This run uses the ASAP7 PDK with modified .lib files. The gates' delay, capacitance and power values were changed, so the results differ from those of the original ASAP7. The other PDK files (.lef, .gds, wire RC) are unchanged.

===== src/rtl/menu_logo_overlay_if.sv =====
// VGA stream bundle shared by the pipeline stages: timing counters, syncs, blanking and colour.
`timescale 1ns / 1ps

interface vga_if;
  logic [10:0] hcount;
  logic [10:0] vcount;
  logic        hsync;
  logic        vsync;
  logic        hblnk;
  logic        vblnk;
  logic [11:0] rgb;

  modport sink (
    input hcount,
    input vcount,
    input hsync,
    input vsync,
    input hblnk,
    input vblnk,
    input rgb
  );

  modport source (
    output hcount,
    output vcount,
    output hsync,
    output vsync,
    output hblnk,
    output vblnk,
    output rgb
  );
endinterface


===== src/rtl/menu_logo_overlay.sv =====
// Title-screen logo layer: fetches a scaled logo from a synchronous ROM, 2-clk latency.
// Build option MENU_LOGO_TRANSPARENT_EN: ROM value 12'h000 inside the logo is transparent.
`timescale 1ns / 1ps

module menu_logo_overlay #(
  parameter int unsigned IMG_WIDTH  = 256,
  parameter int unsigned IMG_HEIGHT = 48,
  parameter int unsigned IMG_X      = 256,
  parameter int unsigned IMG_Y      = 128,
  parameter int unsigned SCALE      = 2,
  parameter int unsigned ADDR_BITS  = 14,
  parameter logic [11:0] BG_COLOR   = 12'h000
) (
  input  logic                 clk,
  input  logic                 rst,
  input  logic                 start_game,
  input  logic [11:0]          rgb_pixel,
  output logic [ADDR_BITS-1:0] pixel_addr,
  vga_if.sink                  in,
  vga_if.source                out
);

  localparam int unsigned ScaleShift = (SCALE >= 4) ? 2 : (SCALE >= 2) ? 1 : 0;
  localparam logic [10:0] XLo = 11'(IMG_X);
  localparam logic [10:0] XHi = 11'(IMG_X + IMG_WIDTH * SCALE);
  localparam logic [10:0] YLo = 11'(IMG_Y);
  localparam logic [10:0] YHi = 11'(IMG_Y + IMG_HEIGHT * SCALE);

  // What stage 2 puts on out.rgb; the ROM word arrives only after the stage-2 edge,
  // so the choice is registered and the final mux sits behind it.
  typedef enum logic [1:0] {
    SelBlack,
    SelPass,
    SelRom,
    SelBg
  } sel_e;

  // Stage 1
  logic [10:0]          hcount1_q, vcount1_q;
  logic                 hsync1_q, vsync1_q, hblnk1_q, vblnk1_q;
  logic [11:0]          rgb1_q;
  logic                 start1_q;
  logic                 inwin1_q;
  logic [ADDR_BITS-1:0] pixel_addr_q;

  // Stage 2
  logic [10:0]          hcount2_q, vcount2_q;
  logic                 hsync2_q, vsync2_q, hblnk2_q, vblnk2_q;
  logic [11:0]          rgb2_q;
  sel_e                 sel2_q;

  logic                 inwin_d;
  logic [10:0]          dx, dy;
  logic [10:0]          col, row;
  logic [ADDR_BITS-1:0] pixel_addr_d;
  sel_e                 sel_d;
  logic [11:0]          rgb_out;

  // Window test and ROM address for the incoming pixel.
  always_comb begin
    inwin_d = (in.hcount >= XLo) && (in.hcount < XHi) &&
              (in.vcount >= YLo) && (in.vcount < YHi);
    dx = '0;
    dy = '0;
    if (inwin_d) begin
      dx = in.hcount - XLo;
      dy = in.vcount - YLo;
    end
    col = dx >> ScaleShift;
    row = dy >> ScaleShift;
    pixel_addr_d = '0;
    if (inwin_d) begin
      pixel_addr_d = ADDR_BITS'(row) * ADDR_BITS'(IMG_WIDTH) + ADDR_BITS'(col);
    end
  end

  always_comb begin
    sel_d = SelBg;
    if (hblnk1_q || vblnk1_q) begin
      sel_d = SelBlack;
    end else if (start1_q) begin
      sel_d = SelPass;
    end else if (inwin1_q) begin
      sel_d = SelRom;
    end
  end

  always_ff @(posedge clk or negedge rst) begin
    if (!rst) begin
      hcount1_q    <= '0;
      vcount1_q    <= '0;
      hsync1_q     <= 1'b0;
      vsync1_q     <= 1'b0;
      hblnk1_q     <= 1'b0;
      vblnk1_q     <= 1'b0;
      rgb1_q       <= '0;
      start1_q     <= 1'b0;
      inwin1_q     <= 1'b0;
      pixel_addr_q <= '0;
      hcount2_q    <= '0;
      vcount2_q    <= '0;
      hsync2_q     <= 1'b0;
      vsync2_q     <= 1'b0;
      hblnk2_q     <= 1'b0;
      vblnk2_q     <= 1'b0;
      rgb2_q       <= '0;
      sel2_q       <= SelBlack;
    end else begin
      hcount1_q    <= in.hcount;
      vcount1_q    <= in.vcount;
      hsync1_q     <= in.hsync;
      vsync1_q     <= in.vsync;
      hblnk1_q     <= in.hblnk;
      vblnk1_q     <= in.vblnk;
      rgb1_q       <= in.rgb;
      start1_q     <= start_game;
      inwin1_q     <= inwin_d;
      pixel_addr_q <= pixel_addr_d;
      hcount2_q    <= hcount1_q;
      vcount2_q    <= vcount1_q;
      hsync2_q     <= hsync1_q;
      vsync2_q     <= vsync1_q;
      hblnk2_q     <= hblnk1_q;
      vblnk2_q     <= vblnk1_q;
      rgb2_q       <= rgb1_q;
      sel2_q       <= sel_d;
    end
  end

  always_comb begin
    rgb_out = 12'h000;
    unique case (sel2_q)
      SelBlack: rgb_out = 12'h000;
      SelPass:  rgb_out = rgb2_q;
`ifdef MENU_LOGO_TRANSPARENT_EN
      SelRom:   rgb_out = (rgb_pixel == 12'h000) ? BG_COLOR : rgb_pixel;
`else
      SelRom:   rgb_out = rgb_pixel;
`endif
      SelBg:    rgb_out = BG_COLOR;
    endcase
  end

  assign pixel_addr = pixel_addr_q;
  assign out.hcount = hcount2_q;
  assign out.vcount = vcount2_q;
  assign out.hsync  = hsync2_q;
  assign out.vsync  = vsync2_q;
  assign out.hblnk  = hblnk2_q;
  assign out.vblnk  = vblnk2_q;
  assign out.rgb    = rgb_out;

endmodule


===== src/flat_wrapper.sv =====
// flat-port wrapper written by rule: the top's interface ports become plain ports
module menu_logo_overlay_flat 
#(
  parameter int unsigned IMG_WIDTH  = 256,
  parameter int unsigned IMG_HEIGHT = 48,
  parameter int unsigned IMG_X      = 256,
  parameter int unsigned IMG_Y      = 128,
  parameter int unsigned SCALE      = 2,
  parameter int unsigned ADDR_BITS  = 14,
  parameter logic [11:0] BG_COLOR   = 12'h000
)
  (clk, rst, start_game, rgb_pixel, pixel_addr, in_hcount, in_vcount, in_hsync, in_vsync, in_hblnk, in_vblnk, in_rgb, out_hcount, out_vcount, out_hsync, out_vsync, out_hblnk, out_vblnk, out_rgb);
  vga_if in_i ();
  vga_if out_i ();
  input  logic clk;
  input  logic rst;
  input  logic start_game;
  input  logic [11:0] rgb_pixel;
  output logic [ADDR_BITS-1:0] pixel_addr;
  input wire logic [$bits(in_i.hcount)-1:0] in_hcount;
  input wire logic [$bits(in_i.vcount)-1:0] in_vcount;
  input wire logic [$bits(in_i.hsync)-1:0] in_hsync;
  input wire logic [$bits(in_i.vsync)-1:0] in_vsync;
  input wire logic [$bits(in_i.hblnk)-1:0] in_hblnk;
  input wire logic [$bits(in_i.vblnk)-1:0] in_vblnk;
  input wire logic [$bits(in_i.rgb)-1:0] in_rgb;
  output wire logic [$bits(out_i.hcount)-1:0] out_hcount;
  output wire logic [$bits(out_i.vcount)-1:0] out_vcount;
  output wire logic [$bits(out_i.hsync)-1:0] out_hsync;
  output wire logic [$bits(out_i.vsync)-1:0] out_vsync;
  output wire logic [$bits(out_i.hblnk)-1:0] out_hblnk;
  output wire logic [$bits(out_i.vblnk)-1:0] out_vblnk;
  output wire logic [$bits(out_i.rgb)-1:0] out_rgb;
  assign in_i.hcount = in_hcount;
  assign in_i.vcount = in_vcount;
  assign in_i.hsync = in_hsync;
  assign in_i.vsync = in_vsync;
  assign in_i.hblnk = in_hblnk;
  assign in_i.vblnk = in_vblnk;
  assign in_i.rgb = in_rgb;
  assign out_hcount = out_i.hcount;
  assign out_vcount = out_i.vcount;
  assign out_hsync = out_i.hsync;
  assign out_vsync = out_i.vsync;
  assign out_hblnk = out_i.hblnk;
  assign out_vblnk = out_i.vblnk;
  assign out_rgb = out_i.rgb;
  menu_logo_overlay #(.IMG_WIDTH(IMG_WIDTH), .IMG_HEIGHT(IMG_HEIGHT), .IMG_X(IMG_X), .IMG_Y(IMG_Y), .SCALE(SCALE), .ADDR_BITS(ADDR_BITS), .BG_COLOR(BG_COLOR)) u_core (.clk(clk), .rst(rst), .start_game(start_game), .rgb_pixel(rgb_pixel), .pixel_addr(pixel_addr), .in(in_i), .out(out_i));
endmodule

===== config.mk =====
export PLATFORM = asap7
export DESIGN_NAME = menu_logo_overlay_flat
export DESIGN_NICKNAME = d
export VERILOG_FILES = /design/src/rtl/menu_logo_overlay_if.sv /design/src/rtl/menu_logo_overlay.sv /design/src/flat_wrapper.sv
export SDC_FILE = /design/constraint.sdc
export NUM_CORES = 1
export LEC_CHECK = 0
export ABC_AREA = 1
export BUFFER_PORTS_ARGS = -buffer_cell BUFx2_ASAP7_75t_R
export CELL_PAD_IN_SITES_DETAIL_PLACEMENT = 0
export CELL_PAD_IN_SITES_GLOBAL_PLACEMENT = 1
export CORE_AREA = 2 2 13.2 13.4
export CORNER = TC
export CTS_CLUSTER_DIAMETER = 40
export DETAILED_ROUTE_END_ITERATION = 12
export DIE_AREA = 0 0 15.2 15.4
export PLACE_DENSITY = 0.87
export SLEW_MARGIN = 20
export SYNTH_ARGS = -nofsm -noshare
export SYNTH_HDL_FRONTEND = slang
export SYNTH_SLANG_ARGS = --single-unit
export TC_NLDM_LIB_FILES = /design/modified/asap7sc7p5t_AO_RVT_TT_nldm_211120.lib /design/modified/asap7sc7p5t_INVBUF_RVT_TT_nldm_220122.lib /design/modified/asap7sc7p5t_OA_RVT_TT_nldm_211120.lib /design/modified/asap7sc7p5t_SIMPLE_RVT_TT_nldm_211120.lib /design/modified/asap7sc7p5t_SEQ_RVT_TT_nldm_220123.lib

===== constraint.sdc =====
# times in ps, capacitances in fF
create_clock -name clk -period 140 [get_ports clk]
set_input_delay 7 -clock clk [delete_from_list [all_inputs] [get_ports clk]]
set_output_delay 7 -clock clk [all_outputs]
set_load 2 [all_outputs]

===== asap7_excerpts/config.mk =====
# Excerpt of asap7/config.mk
# The design's config.mk overrides what is set with ?=.
export DONT_USE_CELLS          = *x1p*_ASAP7* *xp*_ASAP7*
export DONT_USE_CELLS          += SDF* ICG*
export MIN_ROUTING_LAYER       ?= M2
export MIN_CLK_ROUTING_LAYER   ?= M4
export MAX_ROUTING_LAYER       ?= M7

===== asap7_excerpts/tech.lef =====
# Excerpt of asap7/lef/asap7_tech_1x_201209.lef
LAYER M2
  TYPE ROUTING ;
  DIRECTION HORIZONTAL ;
  WIDTH 0.018 ;
  PITCH 0.045 0.036 ;
END M2
LAYER M3
  TYPE ROUTING ;
  DIRECTION VERTICAL ;
  PITCH 0.036 ;
  WIDTH 0.018 ;
END M3
LAYER M4
  TYPE ROUTING ;
  DIRECTION HORIZONTAL ;
  PITCH 0.048 ;
  WIDTH 0.024 ;
END M4
LAYER M5
  TYPE ROUTING ;
  DIRECTION VERTICAL ;
  PITCH 0.048 ;
  WIDTH 0.024 ;
END M5
LAYER M6
  TYPE ROUTING ;
  DIRECTION HORIZONTAL ;
  PITCH 0.064 ;
  WIDTH 0.032 ;
END M6
LAYER M7
  TYPE ROUTING ;
  DIRECTION VERTICAL ;
  PITCH 0.064 ;
  WIDTH 0.032 ;
  TYPE ROUTING ;
  DIRECTION VERTICAL ;
END M7
# Excerpt of asap7/lef/asap7sc7p5t_28_R_1x_220121a.lef
SITE asap7sc7p5t
  CLASS CORE ;
  SIZE 0.054 BY 0.270 ;
END asap7sc7p5t

===== asap7_excerpts/setRC.tcl =====
# Excerpt of asap7/setRC.tcl
# Resistance in kohm and capacitance in fF, per um of wire. Final timing uses extracted values instead.
set_layer_rc -layer M2 -resistance 4.62311E-02 -capacitance 1.84542E-01
set_layer_rc -layer M3 -resistance 3.63251E-02 -capacitance 1.53955E-01
set_layer_rc -layer M4 -resistance 2.03083E-02 -capacitance 1.89434E-01
set_layer_rc -layer M5 -resistance 1.93005E-02 -capacitance 1.71593E-01
set_layer_rc -layer M6 -resistance 1.18619E-02 -capacitance 1.76146E-01
set_layer_rc -layer M7 -resistance 1.25311E-02 -capacitance 1.47030E-01
set_wire_rc -signal -resistance 3.23151E-02 -capacitance 1.73323E-01
set_wire_rc -clock -resistance 5.13971E-02 -capacitance 1.44549E-01

===== asap7_excerpts/modified/cells.lib =====
/* Modified .lib (not the original ASAP7 values) */
/* An excerpt, not the whole library; the values are the modified ones that the flow read. Cells:
   for some kinds of gate, the type with the most total area after synthesis of run 1. Some cells of
   the worst setup path after synthesis of run 1 are included. Some of that path's arcs have their
   delay table, with only the index points near the path's slews and loads. Of an arc's conditions,
   only those that set its delay on the path are kept. Further tables are examples, with their first
   few index points only. All files have the units and conditions of the first. Other cells,
   attributes and tables are omitted. */
/* /design/modified/asap7sc7p5t_AO_RVT_TT_nldm_211120.lib (modified) */
library (asap7sc7p5t_AO_RVT_TT_nldm_211120) {
  delay_model : table_lookup;
  capacitive_load_unit (1,ff);
  leakage_power_unit : "1pW";
  time_unit : "1ps";
  voltage_unit : "1V";
  nom_voltage : 0.7;
  lu_table_template (delay_template_7x7_x1) {
    variable_1 : input_net_transition;
    variable_2 : total_output_net_capacitance;
  }
  cell (AOI22x1_ASAP7_75t_R) {
    area : 0.1458;
    leakage_power () {
      value : 255.696;
    }
    pin (Y) {
      direction : output;
      function : "(!A1 * !B1) + (!A1 * !B2) + (!A2 * !B1) + (!A2 * !B2)";
      timing () {
        related_pin : "A1";
        timing_sense : negative_unate;
        timing_type : combinational;
        when : "(A2 * !B1 * B2)";
        cell_fall (delay_template_7x7_x1) {
          index_1 ("20, 40, 80");
          index_2 ("0.72, 1.44");
          values ( \
            "10.335, 12.7147", \
            "12.9027, 15.768", \
            "16.3884, 20.1667" \
          );
        }
      }
    }
    pin (A1) {
      direction : input;
      capacitance : 1.16766;
    }
    pin (A2) {
      direction : input;
      capacitance : 1.31396;
    }
    pin (B1) {
      direction : input;
      capacitance : 1.06543;
    }
    pin (B2) {
      direction : input;
      capacitance : 1.22227;
    }
  }
}
/* /design/modified/asap7sc7p5t_INVBUF_RVT_TT_nldm_220122.lib (modified) */
library (asap7sc7p5t_INVBUF_RVT_TT_nldm_211120) {
  lu_table_template (delay_template_7x7_x1) {
    variable_1 : input_net_transition;
    variable_2 : total_output_net_capacitance;
  }
  power_lut_template (power_template_7x7_x1) {
    variable_1 : input_transition_time;
    variable_2 : total_output_net_capacitance;
  }
  cell (BUFx12f_ASAP7_75t_R) {
    area : 0.26244;
    leakage_power () {
      value : 1203.26;
    }
    pin (Y) {
      direction : output;
      function : "A";
    }
    pin (A) {
      direction : input;
      capacitance : 2.01488;
    }
  }
  cell (BUFx2_ASAP7_75t_R) {
    area : 0.0729;
    pin (Y) {
      direction : output;
      function : "A";
      timing () {
        related_pin : "A";
        timing_sense : positive_unate;
        timing_type : combinational;
        cell_rise (delay_template_7x7_x1) {
          index_1 ("10, 20");
          index_2 ("5.76, 11.52, 23.04, 46.08");
          values ( \
            "21.2857, 29.9163, 47.0387, 81.2452", \
            "23.6513, 32.2799, 49.4377, 83.6445" \
          );
        }
      }
    }
    pin (A) {
      direction : input;
      capacitance : 0.45948;
    }
  }
  cell (INVx1_ASAP7_75t_R) {
    area : 0.04374;
    leakage_power () {
      value : 94.1322;
    }
    pin (Y) {
      direction : output;
      function : "!A";
      timing () {
        related_pin : "A";
        timing_sense : negative_unate;
        timing_type : combinational;
        cell_rise (delay_template_7x7_x1) {
          index_1 ("10, 20");
          index_2 ("1.44, 2.88, 5.76");
          values ( \
            "9.0604, 13.5041, 22.4156", \
            "11.9095, 16.5084, 25.3169" \
          );
        }
      }
      internal_power () {
        related_pin : "A";
        rise_power (power_template_7x7_x1) {
          index_1 ("5, 10, 20");
          index_2 ("0.72, 1.44, 2.88");
          values ( \
            "0.11185, 0.114776, 0.116754", \
            "0.106938, 0.109699, 0.110544", \
            "0.105216, 0.106961, 0.11043" \
          );
        }
      }
    }
    pin (A) {
      direction : input;
      capacitance : 0.768711;
    }
  }
}
/* /design/modified/asap7sc7p5t_OA_RVT_TT_nldm_211120.lib (modified) */
library (asap7sc7p5t_OA_RVT_TT_nldm_211120) {
  lu_table_template (delay_template_7x7_x1) {
    variable_1 : input_net_transition;
    variable_2 : total_output_net_capacitance;
  }
  cell (OA211x2_ASAP7_75t_R) {
    area : 0.11664;
    leakage_power () {
      value : 148.939;
    }
    pin (Y) {
      direction : output;
      function : "(A1 * B * C) + (A2 * B * C)";
      timing () {
        related_pin : "A1";
        timing_sense : positive_unate;
        timing_type : combinational;
        cell_rise (delay_template_7x7_x1) {
          index_1 ("5, 10, 20");
          index_2 ("1.44, 2.88");
          values ( \
            "21.3603, 24.7597", \
            "22.5044, 25.9081", \
            "25.0175, 28.4088" \
          );
        }
      }
    }
    pin (A1) {
      direction : input;
      capacitance : 0.536901;
    }
    pin (A2) {
      direction : input;
      capacitance : 0.568599;
    }
    pin (B) {
      direction : input;
      capacitance : 0.433193;
    }
    pin (C) {
      direction : input;
      capacitance : 0.444899;
    }
  }
}
/* /design/modified/asap7sc7p5t_SIMPLE_RVT_TT_nldm_211120.lib (modified) */
library (asap7sc7p5t_SIMPLE_RVT_TT_nldm_211120) {
  lu_table_template (delay_template_7x7_x1) {
    variable_1 : input_net_transition;
    variable_2 : total_output_net_capacitance;
  }
  power_lut_template (power_template_7x7_x1) {
    variable_1 : input_transition_time;
    variable_2 : total_output_net_capacitance;
  }
  cell (AND2x2_ASAP7_75t_R) {
    area : 0.08748;
    leakage_power () {
      value : 158.773;
    }
    pin (Y) {
      direction : output;
      function : "(A * B)";
      timing () {
        related_pin : "B";
        timing_sense : positive_unate;
        timing_type : combinational;
        cell_rise (delay_template_7x7_x1) {
          index_1 ("10, 20, 40");
          index_2 ("1.44, 2.88, 5.76");
          values ( \
            "16.6232, 19.4714, 24.4251", \
            "19.0312, 21.8584, 26.8268", \
            "23.0566, 25.953, 30.9786" \
          );
        }
      }
    }
    pin (A) {
      direction : input;
      capacitance : 0.599324;
    }
    pin (B) {
      direction : input;
      capacitance : 0.652639;
    }
  }
  cell (NOR3x1_ASAP7_75t_R) {
    area : 0.16038;
    leakage_power () {
      value : 101.181;
    }
    pin (Y) {
      direction : output;
      function : "(!A * !B * !C)";
      timing () {
        related_pin : "A";
        timing_sense : negative_unate;
        timing_type : combinational;
        cell_rise (delay_template_7x7_x1) {
          index_1 ("5, 10");
          index_2 ("0.72, 1.44, 2.88");
          values ( \
            "8.24701, 10.936, 16.1592", \
            "9.45909, 12.2226, 17.4071" \
          );
        }
      }
      internal_power () {
        related_pin : "C";
        rise_power (power_template_7x7_x1) {
          index_1 ("5, 10, 20");
          index_2 ("0.72, 1.44, 2.88");
          values ( \
            "0.792711, 0.793846, 0.796546", \
            "0.788703, 0.791454, 0.793236", \
            "0.783996, 0.786323, 0.790404" \
          );
        }
      }
    }
    pin (A) {
      direction : input;
      capacitance : 1.6448;
    }
    pin (B) {
      direction : input;
      capacitance : 1.59776;
    }
    pin (C) {
      direction : input;
      capacitance : 1.544;
    }
  }
  cell (TIEHIx1_ASAP7_75t_R) {
    area : 0.04374;
    leakage_power () {
      value : 1.27141;
    }
    pin (H) {
      direction : output;
      function : "1";
    }
  }
}
/* /design/modified/asap7sc7p5t_SEQ_RVT_TT_nldm_220123.lib (modified) */
library (asap7sc7p5t_SEQ_RVT_TT_nldm_220123) {
  lu_table_template (delay_template_7x7) {
    variable_1 : input_net_transition;
    variable_2 : total_output_net_capacitance;
  }
  power_lut_template (passive_power_template_7x1) {
    variable_1 : input_transition_time;
  }
  cell (DFFASRHQNx1_ASAP7_75t_R) {
    area : 0.37908;
    leakage_power () {
      value : 444.375;
    }
    pin (QN) {
      direction : output;
      function : "IQN";
      timing () {
        related_pin : "CLK";
        timing_sense : non_unate;
        timing_type : rising_edge;
        cell_fall (delay_template_7x7) {
          index_1 ("5, 10");
          index_2 ("0.72, 1.44, 2.88");
          values ( \
            "44.4689, 49.413, 57.1337", \
            "45.9236, 50.8792, 58.6036" \
          );
        }
      }
    }
    pin (CLK) {
      direction : input;
      capacitance : 0.587882;
      internal_power () {
        when : "(!D * !RESETN * !SETN * !QN)";
        rise_power (passive_power_template_7x1) {
          index_1 ("5, 10");
          values ( \
            "0.20026, 0.198081" \
          );
        }
      }
    }
    pin (D) {
      direction : input;
      capacitance : 0.713332;
    }
    pin (RESETN) {
      direction : input;
      capacitance : 0.939533;
    }
    pin (SETN) {
      direction : input;
      capacitance : 1.3709;
    }
    ff (IQN,IQNN) {
      clear : "!SETN";
      clocked_on : "CLK";
      next_state : "!D";
      preset : "!RESETN";
    }
  }
}

# results with the modified .lib
After elaboration in Yosys (flattened, before gate mapping)
Cells that the tools add are included.
{"block": "word_totals", "register_bits": 94, "word_cells": 41}
{"block": "op_classes", "add_sub_neg": 3, "magnitude_cmp": 4, "n_eq_ne": 3, "n_mux": 7, "n_reduce_logical": 6}
{"op": "case mux 12 bit (3 select lines)", "count": 1}
{"op": "adder 14 x 10 -> 14 bit", "count": 1}
{"op": "two-way mux 14 bit", "count": 1}
{"op": "greater-or-equal comparator 11 x 8 -> 1 bit, second input constant", "count": 1}
{"op": "greater-or-equal comparator 11 x 9 -> 1 bit, second input constant", "count": 1}
{"op": "< comparator 11 x 10 -> 1 bit, second input constant", "count": 1}
{"op": "< comparator 11 x 8 -> 1 bit, second input constant", "count": 1}
{"op": "two-way mux 11 bit", "count": 1}
{"op": "subtractor 11 x 9 -> 11 bit, second input constant", "count": 1}
{"op": "two-way mux 7 bit", "count": 1}
{"op": "subtractor 7 x 1 -> 7 bit, second input constant", "count": 1}
{"op": "== test 2 bit, second input constant", "count": 2}
{"op": "two-way mux 2 bit", "count": 2}
{"op": "logical AND 1 bit", "count": 3}
{"op": "== test 2 x 1 -> 1 bit, second input constant", "count": 1}
{"op": "zero test 2 bit", "count": 1}
{"op": "OR reduction 2 bit", "count": 1}
{"op": "logical OR 1 bit", "count": 1}
{"op": "two-way mux 1 bit", "count": 1}

Depth between registers and ports, before layout
Gate-level depths: netlist of run 1.
{"block": "depth", "depth_word": 7, "ltp_mapped": 6, "mapped_depth_nobuf": 5}

Worst setup path after synthesis of run 1
OpenSTA, ideal clock, no wires.
{"block": "synth_timing", "kind": "reg2out", "from": "register u_core.sel2_q[0]", "to": "output out_rgb[10]", "arrival_ps": 134.4, "required_time_ps": 133.0, "slack_ps": -1.4, "path_stages_with_launch": 6, "n_path_buf": 1, "path_cell_list": "DFFASRHQNx1 INVx1 AND2x2 BUFx2 AOI22x1 INVx1"}
{"block": "synth_via", "elab_chain_len": 3}
{"element": "from (decl)", "line": "menu_logo_overlay.sv:50", "rtl": "sel_e sel2_q;"}
{"element": "from (signal assigned)", "line": "menu_logo_overlay.sv:107", "rtl": "sel2_q <= SelBlack;"}
{"element": "from (signal assigned)", "line": "menu_logo_overlay.sv:126", "rtl": "sel2_q <= sel_d;"}
{"element": "== test 2 bit / zero test 2 bit (equally long branches)", "line": "menu_logo_overlay.sv:132", "rtl": "unique case (sel2_q)"}
{"element": "OR reduction 2 bit (no line)"}
{"element": "case mux 12 bit (3 select lines) (*)", "line": "menu_logo_overlay.sv:132"}
{"element": "to (decl)", "line": "flat_wrapper.sv:33", "rtl": "output wire logic [$bits(out_i.rgb)-1:0] out_rgb;"}
Every way passes the cells marked *; elsewhere a longest branch is shown, timed or not.

Worst setup path after layout of run 1
{"block": "layout_timing", "from": "register u_core.sel2_q[1]", "to": "output out_rgb[3]"}
The elaborated chain is that of the path after synthesis.

Cells and area after synthesis of run 1, for the excerpt's cell types
{"cell": "DFFASRHQNx1", "count": 94, "total_area_um2": 35.634}
{"cell": "INVx1", "count": 119, "total_area_um2": 5.205}
{"cell": "NOR3x1", "count": 14, "total_area_um2": 2.245}
{"cell": "AOI22x1", "count": 12, "total_area_um2": 1.750}
{"cell": "AND2x2", "count": 3, "total_area_um2": 0.262}
{"cell": "BUFx12f", "count": 1, "total_area_um2": 0.262}
{"cell": "BUFx2", "count": 2, "total_area_um2": 0.146}
{"cell": "OA211x2", "count": 1, "total_area_um2": 0.117}
{"cell": "TIEHIx1", "count": 1, "total_area_um2": 0.044}
{"cell": "types not in the excerpt (6)", "count": 10, "total_area_um2": 0.904}
{"cell": "all cells", "count": 257, "total_area_um2": 46.569}

Cell delays on the worst setup path before layout of run 1
OpenSTA, ideal clock, no wires.
{"block": "synth_path_start", "kind": "reg2out", "launch_clock_arrival_ps": 0.0}
{"cell": "DFFASRHQNx1", "arc": "CLK to QN", "edges": "rise to fall", "input_transition_ps": 0.0, "output_load_fF": 0.77, "cell_delay_ps": 43.3}
{"cell": "INVx1", "arc": "A to Y", "edges": "fall to rise", "input_transition_ps": 18.4, "output_load_fF": 1.92, "cell_delay_ps": 13.0}
{"cell": "AND2x2", "arc": "B to Y", "edges": "rise to rise", "input_transition_ps": 16.6, "output_load_fF": 2.79, "cell_delay_ps": 20.9}
{"cell": "BUFx2", "arc": "A to Y", "edges": "rise to rise", "input_transition_ps": 14.0, "output_load_fF": 11.68, "cell_delay_ps": 31.1}
{"cell": "AOI22x1", "arc": "A1 to Y", "edges": "rise to fall", "input_transition_ps": 40.8, "output_load_fF": 0.77, "cell_delay_ps": 13.2}
{"cell": "INVx1", "arc": "A to Y", "edges": "fall to rise", "input_transition_ps": 17.3, "output_load_fF": 2.00, "cell_delay_ps": 12.9}
{"block": "synth_capture", "arrival_ps": 134.4, "required_time_ps": 133.0, "slack_ps": -1.4}

# results with the modified .lib
==> results of run 1 <==
synthesized netlist by cell type:
library cell | n | area [sq um]
INVx1 | 119 | 5.21
NOR3x1 | 14 | 2.25
INVx2 | 1 | 0.0583
NOR2x1 | 5 | 0.437
DFFASRHQNx1 | 94 | 35.6
OAI21x1 | 1 | 0.117
TIEHIx1 | 1 | 0.0437
AND3x1 | 1 | 0.0875
AND2x2 | 3 | 0.262
OA211x2 | 1 | 0.117
BUFx12f | 1 | 0.262
BUFx3 | 1 | 0.0875
AOI22x1 | 12 | 1.75
BUFx2 | 2 | 0.146
AOI21x1 | 1 | 0.117
flip-flops by register name, summed over array words and instances, names as in the netlist, 2 cells and up:
signal             cells
u_core.out.vcount     11
u_core.rgb2_q         12
u_core.rgb1_q         12
u_core.out.hcount     11
u_core.pixel_addr     14
u_core.sel2_q          2
u_core.hcount1_q      11
u_core.vcount1_q      11
cell families after synthesis:
logic type	after synthesis	share of synthesized area, %
AO/OA/AOI/OAI	15	4.51
buffers and inverters	124	12.4
flip-flops	94	76.5
other	1	0.0939
AND/OR/NAND/NOR	23	6.51
how the worst min path moves through the flow:
stage	end	start	cells past startpoint	slack, ps
2_1_floorplan	u_core.hblnk1_q	rst	0	-11
3_3_place_gp	u_core.vcount1_q[0]	in_vcount[0]	1	10
3_5_place_dp	u_core.vcount1_q[0]	in_vcount[0]	1	10
4_1_cts	u_core.hsync1_q	in_hsync	3	-20
5_1_grt	u_core.hsync1_q	in_hsync	5	1
6_report	u_core.vcount1_q[5]	rst	5	4
worst register-to-register path, stage delays in order, from the launching register on:
cell	delay [ps]
DFFASRHQNx1	54
INVx1	9
OA211x2	21
layer usage:
metal  part of all wire (%)  GRT usage (%)  wire length, um  vias to the layer above
M1                        -              -                -                     1348
M2                       32           9.52              327                     1774
M3                       48           10.6              500                      198
M4                       14           3.32              144                       56
M5                      5.7           2.36               59                        0
M6                        0              0                0                        0
M7                        0              0                0                        -
power by group:
group          leakage, nW  switching [mW]  internal (mW)
clock network         4.93           0.295          0.252
logic                 44.0           0.125         0.0918
registers             25.1          0.0128          0.467
area by class of cell:
| cell class | count | area [sq um] | area share (%) |
|---|---|---|---|
| flip-flops and latches | 94 | 35.6 | 46.9 |
| inverters | 120 | 5.26 | 6.93 |
| clock buffers | 15 | 2.32 | 3.05 |
| well taps | 82 | 2.39 | 3.15 |
| repair buffers | 275 | 21.0 | 27.6 |
| clock inverters | 1 | 0.0875 | 0.115 |
| tie cells | 94 | 4.11 | 5.42 |
| multi-input cells | 38 | 5.13 | 6.76 |
through the flow:
stage | hold slack [ps] | util [%]
3_5_place_dp | 10.2 | 50.0
2_1_floorplan | -11.0 | -
3_3_place_gp | 10.2 | 50.0
6_report | 4.42 | 61.7
4_1_cts | -19.8 | 58.9
5_1_grt | 1.40 | 61.7
what timing repair did:
item                       CTS  global route
pin swaps                    4             1
hold endpoints to repair   147            23
hold buffers               114            46
setup endpoints to repair   12            12
gates resized for setup     13             1
==> results.json, run 1 <==
{
  "timing_worst_slew_pin_value_ps": 80.1,
  "critical_path_buf_inv_count": 3,
  "final_critical_path_setup_slack_ps": -48.1,
  "setup.worst_path.start_class": "flip-flop",
  "tritoncts.num_buffers": 9,
  "routed-via-count": 3376,
  "antenna_left": 0,
  "min-delay-path-class": "input port to asynchronous set/reset pin",
  "cts.repair_timing.setup_buffer_count": 0,
  "clk_latency_ps": 48,
  "total_leakage_power_nw": 74.1,
  "final_net_count": 685,
  "final-max-slew-violation-count": 0,
  "rrSetupSlack_ps": 41,
  "grt_max_degree": 22,
  "kind_of_capture_point_of_the_worst_setup_path": "primary output",
  "syn_area_sq_um": 46.6,
  "dp_worst_setup_slack_ps": 1.76,
  "dpl-instance-area_sq_um": 61.6,
  "failed_checks": "setup timing",
  "layoutNonFillerInstCount": 719,
  "period_minus_slack_ps": 188,
  "critical_path.endpoint": "out_rgb[3]",
  "die_area_sq_um": 234,
  "crit_fanout": 7,
  "drc_violation_count_after_routing": 0,
  "yosysSeqAreaShare_pct": 76.5,
  "finalCritPeriodShare_pct": 134,
  "detailedRoute.firstPassIterationCount": 4,
  "final_global_route_overflow_total": 0,
  "cp.required_ps": 133,
  "htreeDepth": 3,
  "path_class": "flip-flop to primary output",
  "vias_per_cell": 4.70,
  "critical_path_arrival_ps": 181,
  "synthesis.yosys.warnings": 1,
  "wire_per_inst_um": 1.44,
  "grt_pass1_vias": 3298,
  "floorplan.rows": 41,
  "clock_tree.root_cell": "BUFx4",
  "synth_cell_type_count": 15,
  "rsz0062_at_grt": "yes",
  "tns_setup_ps": -557,
  "clk_pin_slew_ps": 23,
  "post-dp-hpwl_um": 728,
  "run_status": "finished with violations",
  "pin_count": 105,
  "post_syn_instances": 257,
  "core_sq_um": 123,
  "leading_cell_type_in_the_layout_fill_and_taps_excluded": "BUFx2",
  "setup_viol_count_final": 12,
  "final_design_area_no_fill_sq_um": 75.9,
  "finalHoldViolCount": 0,
  "global_route.usage.total_pct": 5.23,
  "fillers": 601,
  "crit_path_top_delay_cell": "DFFASRHQNx1",
  "tritoncts": "done",
  "layout_common_cells": "BUFx2, INVx1, DFFASRHQNx1, TIEHIx1",
  "ys_seq_elements": 94,
  "cap_violations": 0,
  "critical_path.top_delay_family": "flip-flops",
  "drt_first_iter_violations": 86,
  "wl_um": 1030,
  "overall_power_of_the_completed_layout_mw": 1.24,
  "ir_drop_mv": 8.24,
  "worst_setup_path_startpoint": "u_core.sel2_q[1]",
  "tritoncts_num_sinks": 94,
  "levels_on_crit_path": 5,
  "cts.path.max_buffers": 2,
  "critical-path-max-stage-delay_ps": 58,
  "max_freq_mhz": 5320,
  "initial_core_utilization_pct": 37.8,
  "grt_pass1_wl_um": 1560,
  "critical_path.reg2reg.startpoint": "u_core.start1_q",
  "dp_cells": 543,
  "dieHeight_um": 15.4,
  "final_layout_size_suffix_gt1_share_pct": 46.5,
  "synth.avg_cell_area_sq_um": 0.181,
  "ff2ff_path_depth": 2,
  "r2r_end": "u_core.sel2_q[0]",
  "clock_skew_ps": 3.67,
  "gp_congestion": 0.530,
  "chipWidth_um": 15.2,
  "power_density_mw_per_mm2": 16400,
  "port-buffer-count": 104,
  "worstPathCellList": "AND2x2 > BUFx6f > AOI22x1 > INVx1 > BUFx3",
  "flow.area_growth_from_synthesis_pct": 63.0,
  "remaining_max_slew_budget_at_the_tightest_pin_pct": 75.0,
  "num_antenna_cells": 0
}
(Power assumes the default switching activity.)
==> run 2: changes to the inputs <==
--- a/config.mk
+++ b/config.mk
@@ -5,16 +5,15 @@
 export SDC_FILE = /design/constraint.sdc
 export NUM_CORES = 1
 export LEC_CHECK = 0
-export ABC_AREA = 1
 export BUFFER_PORTS_ARGS = -buffer_cell BUFx2_ASAP7_75t_R
 export CELL_PAD_IN_SITES_DETAIL_PLACEMENT = 0
 export CELL_PAD_IN_SITES_GLOBAL_PLACEMENT = 1
-export CORE_AREA = 2 2 13.2 13.4
+export CORE_AREA = 2 2 13 13.2
 export CORNER = TC
 export CTS_CLUSTER_DIAMETER = 40
 export DETAILED_ROUTE_END_ITERATION = 12
-export DIE_AREA = 0 0 15.2 15.4
-export PLACE_DENSITY = 0.87
+export DIE_AREA = 0 0 15 15.2
+export PLACE_DENSITY = 0.86
 export SLEW_MARGIN = 20
 export SYNTH_ARGS = -nofsm -noshare
 export SYNTH_HDL_FRONTEND = slang
# results with the modified .lib
==> run 2 against run 1 <==
  * The flow still finishes with violations (setup timing)
  * Largest power group is now sequential cells
  * Critical path type unchanged
  * Setup slack hardly changed
  * Total power is 8.8% lower
  * Global-route usage is 0.19 points lower
==> results.json, run 2 <==
{
  "vias_per_cell": 4.61,
  "yosysMostFrequentCell": "INVx1",
  "drc_violation_count_after_routing": 0,
  "flip_flop_count_of_the_largest_register_after_layout": 14,
  "critical_path.endpoint": "out_rgb[4]",
  "initial_core_utilization_pct": 37.9,
  "wl_um": 973,
  "pin_count": 105,
  "period_minus_slack_ps": 188,
  "final_global_route_overflow_total": 0,
  "core_sq_um": 118,
  "post_syn_instances": 227,
  "synthesis.yosys.warnings": 1,
  "net_switching_fraction_of_the_power_pct": 36.1,
  "clk_latency_ps": 48,
  "setup_viol_count_final": 12,
  "synth.largest_area_cell": "DFFASRHQNx1",
  "tritoncts": "done",
  "tns_setup_ps": -564,
  "grt_pass1_vias": 3000,
  "crit_fanout": 12,
  "leading_cell_type_in_the_layout_fill_and_taps_excluded": "BUFx2",
  "worstPathCellList": "INVx2 > AND2x4 > AO22x1 > BUFx3",
  "drt_first_iter_violations": 77,
  "synthArstFlopShare_pct": 100,
  "gp_congestion": 0.509,
  "critical_path.top_delay_family": "flip-flops",
  "dieHeight_um": 15.2,
  "grt_max_degree": 20,
  "power_frac_comb_pct": 17.3,
  "ir_drop_mv": 8.23,
  "tritoncts.num_buffers": 9,
  "final_net_count": 655,
  "num_antenna_cells": 0,
  "min-delay-path-class": "input port to asynchronous set/reset pin",
  "final_layout_size_suffix_gt1_share_pct": 50.6,
  "final_critical_path_setup_slack_ps": -48.2,
  "critical_path.reg2reg.startpoint": "u_core.hblnk1_q",
  "kind_of_capture_point_of_the_worst_setup_path": "primary output",
  "clk_pin_slew_ps": 23,
  "rsz0062_at_grt": "yes",
  "chipWidth_um": 15,
  "ff2ff_path_depth": 1,
  "grt_pass1_wl_um": 1460,
  "antenna_left": 0,
  "timing_worst_slew_pin_value_ps": 85.2,
  "flow.area_growth_from_synthesis_pct": 64.0,
  "worst_setup_path_startpoint": "u_core.sel2_q[0]",
  "yosysTopAreaCellShare_pct": 79.7,
  "routed-via-count": 3167,
  "synth_common_cells": "INVx1, DFFASRHQNx1, AO22x1",
  "setup.worst_path.start_class": "flip-flop",
  "cts.path.max_buffers": 2,
  "yosysSeqAreaShare_pct": 79.7,
  "dpl-instance-area_sq_um": 59.4,
  "post-dp-hpwl_um": 671,
  "failed_checks": "setup timing",
  "finalCritPeriodShare_pct": 134,
  "die_area_sq_um": 228,
  "synth.avg_cell_area_sq_um": 0.197,
  "crit_path_top_delay_cell": "DFFASRHQNx1",
  "cp.required_ps": 133,
  "hold_slack_ps": 4.79,
  "finalHoldViolCount": 0,
  "netSwitchingPower_uw": 409,
  "htreeDepth": 3,
  "levels_on_crit_path": 4,
  "critical_path_buf_inv_count": 2,
  "tritoncts_num_sinks": 94,
  "clock_skew_ps": 3.72,
  "r2r_end": "u_core.sel2_q[0]",
  "cap_violations": 0,
  "global_route.usage.total_pct": 5.05,
  "synth_top_cells_by_area": "DFFASRHQNx1, INVx1, AO22x1",
  "power.share.clock_pct": 40.4,
  "layout_common_cells": "BUFx2, INVx1, DFFASRHQNx1, TIEHIx1, BUFx3",
  "critical_path_arrival_ps": 181,
  "detailedRoute.firstPassIterationCount": 4,
  "synth_cell_type_count": 15,
  "p_int_uw": 724,
  "synth_ff_type": "DFFASRHQNx1",
  "final-max-slew-violation-count": 0,
  "floorplan.rows": 40,
  "fillers": 534,
  "total_leakage_power_nw": 71.5,
  "ys_seq_elements": 94,
  "power_density_mw_per_mm2": 15500,
  "critical-path-max-stage-delay_ps": 55,
  "syn_area_sq_um": 44.7,
  "path_class": "flip-flop to primary output",
  "rrSetupSlack_ps": 40,
  "run_status": "finished with violations",
  "final_design_area_no_fill_sq_um": 73.3,
  "max_freq_mhz": 5310,
  "clock_tree.root_cell": "BUFx4",
  "port-buffer-count": 104,
  "remaining_max_slew_budget_at_the_tightest_pin_pct": 73.4,
  "seq_power_share_pct": 42.3,
  "wire_per_inst_um": 1.42
}
## run 2: cell types whose count changed after synthesis, sizes merged, moves of 2 or more
cell,delta
AND2,+10
AOI22,-12
NOR3,-14
AO22,+12
INV,-25
NOR2,-4
AND3,+2
## run 2: what timing repair did
item / CTS / global route
setup endpoints to repair: 12 / 12
pin swaps: 1 / 0
setup buffers: 1 / 0
endpoints found under the hold margin: 148 / 27
resized for setup: 16 / 0
cloned: 1 / 0
hold buffers: 108 / 50
## run 2: cells by family after synthesis
logic type	Yosys count	share of synthesized area, %
xor gates and xnor gates	1	0.392
other	1	0.0979
AOI/OAI and AO/OA	14	4.18
DFF	94	79.7
buffers and inverters	98	10.2
and+or+nand+nor	19	5.38
## run 2: area by class of cell
| cell class | instances | area, sq um | area share, % |
|---|---|---|---|
| Timing Repair Buffer | 273 | 20.5 | 28.0 |
| Clock inverter | 3 | 0.219 | 0.298 |
| Tie cell | 94 | 4.11 | 5.61 |
| Sequential cell | 94 | 35.6 | 48.6 |
| Tap cell | 80 | 2.33 | 3.18 |
| Inverter | 95 | 4.17 | 5.69 |
| Multi-Input combinational cell | 35 | 4.71 | 6.43 |
| Clock buffer | 13 | 1.56 | 2.13 |
## run 2: metal layers
metal / vias to the layer above / routed length (um) / GRT usage [%]
M1: 1276 / - / -
M2: 1659 / 304 / 8.76
M3: 171 / 509 / 10.8
M4: 61 / 95 / 2.88
M5: 0 / 63 / 2.29
M6: 0 / 0 / 0
M7: - / 0 / 0
## run 2: tightest hold or removal path, cell delays in order
cell,delay (ps)
BUFx2,10
BUFx2,11
BUFx2,11
BUFx3,17
BUFx6f,21
## run 2: worst min-delay path by stage
stage / end / slack, ps / depth (start not counted)
finish: u_core.out.vcount[9] / 5 / 5
global route: u_core.rgb1_q[3] / 3 / 5
CTS: u_core.hsync1_q / -21 / 3
detailed placement: u_core.hsync1_q / 10 / 1
global placement: u_core.hsync1_q / 10 / 1
floorplan: u_core.hblnk1_q / -11 / 0
## run 2: power groups by stage
stage / clock network, mW / logic [mW] / registers (mW)
6_report: 0.457 / 0.196 / 0.480
5_1_grt: 0.489 / 0.209 / 0.481
4_1_cts: 0.467 / 0.176 / 0.480
3_5_place_dp: 0 / 0.130 / 0.493
3_3_place_gp: 0 / 0.129 / 0.492
2_1_floorplan: 0 / 0.0593 / 0.491
## run 2: stage by stage
step | std cells | worst slack, ps | util (%) | total power, mW
4_1_cts | 637 | -48.9 | 59.1 | 1.12
3_5_place_dp | 511 | -3.25 | 50.4 | 0.623
2_1_floorplan | 320 | 10.9 | - | 0.551
6_report | 687 | -48.2 | 62.2 | 1.13
3_3_place_gp | 511 | -0.939 | 50.4 | 0.621
5_1_grt | 687 | -59.1 | 62.2 | 1.18
==> run 3: changes to the inputs <==
--- a/config.mk
+++ b/config.mk
@@ -8,11 +8,12 @@
 export BUFFER_PORTS_ARGS = -buffer_cell BUFx2_ASAP7_75t_R
 export CELL_PAD_IN_SITES_DETAIL_PLACEMENT = 0
 export CELL_PAD_IN_SITES_GLOBAL_PLACEMENT = 1
-export CORE_AREA = 2 2 13 13.2
+export CORE_AREA = 3 3 14 14.2
 export CORNER = TC
+export CTS_BUF_LIST = BUFx16f_ASAP7_75t_R
 export CTS_CLUSTER_DIAMETER = 40
 export DETAILED_ROUTE_END_ITERATION = 12
-export DIE_AREA = 0 0 15 15.2
+export DIE_AREA = 0 0 17 17.2
 export PLACE_DENSITY = 0.86
 export SLEW_MARGIN = 20
 export SYNTH_ARGS = -nofsm -noshare
# results with the modified .lib
==> run 3 against run 2 <==
  * The run still ends with setup timing unresolved
  * Largest cell class unchanged
  * Clock skew decreased by 0.83 ps
  * Setup slack improved by 17 ps
  * Flip-flop and latch count unchanged
  * First-iteration DRC count decreased by 27%
  * Wire length increased by 5.9%
  * Final cell count decreased by 6.4%
  * Maximum frequency increased by 10%
==> results.json, run 3 (synthesis results as in run 2) <==
{
  "clock_skew_ps": 2.89,
  "floorplan.rows": 40,
  "htreeDepth": 3,
  "chipWidth_um": 17,
  "tritoncts.num_buffers": 9,
  "period_minus_slack_ps": 171,
  "grt_max_degree": 15,
  "gr-usage-m2_pct": 6.88,
  "final_design_area_no_fill_sq_um": 72.2,
  "flow.area_growth_from_synthesis_pct": 61.5,
  "drt_first_iter_violations": 56,
  "m2Wirelength_um": 288,
  "die_area_sq_um": 292,
  "hold_slack_ps": 1.23,
  "clock_tree.root_cell": "BUFx16f",
  "port-buffer-count": 104,
  "timing_worst_slew_pin_value_ps": 45.7,
  "routed-via-count": 2974,
  "dieHeight_um": 17.2,
  "busiest_layer": "M3",
  "wl_um": 1030,
  "failed_checks": "setup timing",
  "final-max-slew-violation-count": 0,
  "clk_pin_slew_ps": 10,
  "netSwitchingPower_uw": 453,
  "wire_per_inst_um": 1.60,
  "grt_pass1_wl_um": 1610,
  "final_global_route_overflow_total": 0,
  "remaining_max_slew_budget_at_the_tightest_pin_pct": 85.7,
  "total_leakage_power_nw": 72.7,
  "detailedRoute.firstPassIterationCount": 3,
  "flip_flop_count_of_the_largest_register_after_layout": 14,
  "grt_util_m4_pct": 3.66,
  "power.share.clock_pct": 53.4,
  "power_frac_comb_pct": 12.5,
  "kind_of_capture_point_of_the_worst_setup_path": "primary output",
  "critical_path_arrival_ps": 164,
  "clk_latency_ps": 34,
  "overall_power_of_the_completed_layout_mw": 1.43,
  "final_net_count": 611,
  "p_int_uw": 976,
  "wire_length_on_m3_um": 479,
  "num_antenna_cells": 0,
  "antenna_left": 0,
  "max_freq_mhz": 5850,
  "initial_core_utilization_pct": 37.7,
  "gp_congestion": 0.512,
  "vias_per_cell": 4.63,
  "cp.required_ps": 133,
  "rrSetupSlack_ps": 40,
  "net_switching_fraction_of_the_power_pct": 31.7,
  "layoutNonFillerInstCount": 643,
  "path_class": "flip-flop to primary output",
  "seq_power_share_pct": 34.0,
  "pin_count": 105,
  "fillers": 531,
  "drc_violation_count_after_routing": 0,
  "setup_viol_count_final": 12,
  "rsz0062_at_grt": "yes",
  "cts.path.max_buffers": 2,
  "dp_cells": 513,
  "run_status": "finished with violations",
  "layout_common_cells": "BUFx2, INVx1, DFFASRHQNx1, TIEHIx1, BUFx3",
  "setup.worst_path.start_class": "flip-flop",
  "grt_pass1_vias": 3124,
  "cap_violations": 0,
  "grt.m3_usage_pct": 8.61,
  "finalCritPeriodShare_pct": 122,
  "tns_setup_ps": -361,
  "finalHoldViolCount": 0,
  "min-delay-path-class": "input port to flip-flop",
  "crit_fanout": 12,
  "core_sq_um": 118,
  "post-dp-hpwl_um": 773,
  "dpl-instance-area_sq_um": 59.6,
  "ir_drop_mv": 10.4,
  "power_density_mw_per_mm2": 19800,
  "final_critical_path_setup_slack_ps": -30.9,
  "final_layout_size_suffix_gt1_share_pct": 46.4,
  "tritoncts_num_sinks": 94,
  "m4RoutedLength_um": 165,
  "global_route.usage.total_pct": 4.42,
  "leading_cell_type_in_the_layout_fill_and_taps_excluded": "BUFx2",
  "tritoncts": "done"
}
run 3: cell type report:
type	instances	area, sq um	area share [%]
inverter	95	4.17	5.78
tie	94	4.11	5.70
tap	80	2.33	3.23
clock inverter	5	0.292	0.404
sequential	94	35.6	49.4
clock buffer	11	3.53	4.89
timing repair buffer	229	17.4	24.1
multi-input combinational	35	4.71	6.52
run 3: power by group through the flow:
stage	logic, mW	clock network, mW	registers, mW
final	0.179	0.763	0.486
after global routing	0.193	0.795	0.487
after CTS	0.177	0.770	0.486
after detailed placement	0.132	0	0.493
after global placement	0.130	0	0.492
after floorplan	0.0593	0	0.491
run 3: per-stage QoR:
step	utilization (%)	worst slack, ps
floorplan	-	10.9
global placement	50.3	-1.40
detailed placement	50.3	-3.13
CTS	60.7	-31.4
global route	61.0	-37.8
finish	61.0	-30.9
run 3: critical path, stage by stage, from the launching register on:
cell         delay [ps]
DFFASRHQNx1          51
INVx2                18
AND2x4               22
AO22x1               23
BUFx3                14
run 3: what timing repair did:
item,4_1_cts,5_1_grt
pin swaps,1,1
setup buffers,1,0
hold endpoints to repair,64,6
cloned,1,0
resized for setup,16,0
hold buffers,107,5
endpoints found under the setup margin,12,12
run 3: metal layers:
| layer | share of wire, % | vias to the layer above |
|---|---|---|
| M6 | 0 | 0 |
| M3 | 47 | 169 |
| M2 | 28 | 1556 |
| M4 | 16 | 60 |
| M7 | 0 | - |
| M1 | - | 1189 |
| M5 | 9.3 | 0 |
run 3: worst paths after layout:
path	from	endpoint	cells past startpoint
max reg2reg	u_core.start1_q	u_core.sel2_q[0]	2
max in group asynchronous	rst	u_core.inwin1_q	3
min reg2reg	u_core.vcount1_q[2]	u_core.out.vcount[2]	1
min	in_vcount[6]	u_core.vcount1_q[6]	3
max	u_core.sel2_q[0]	out_rgb[9]	4
min in group asynchronous	rst	u_core.pixel_addr[0]	3
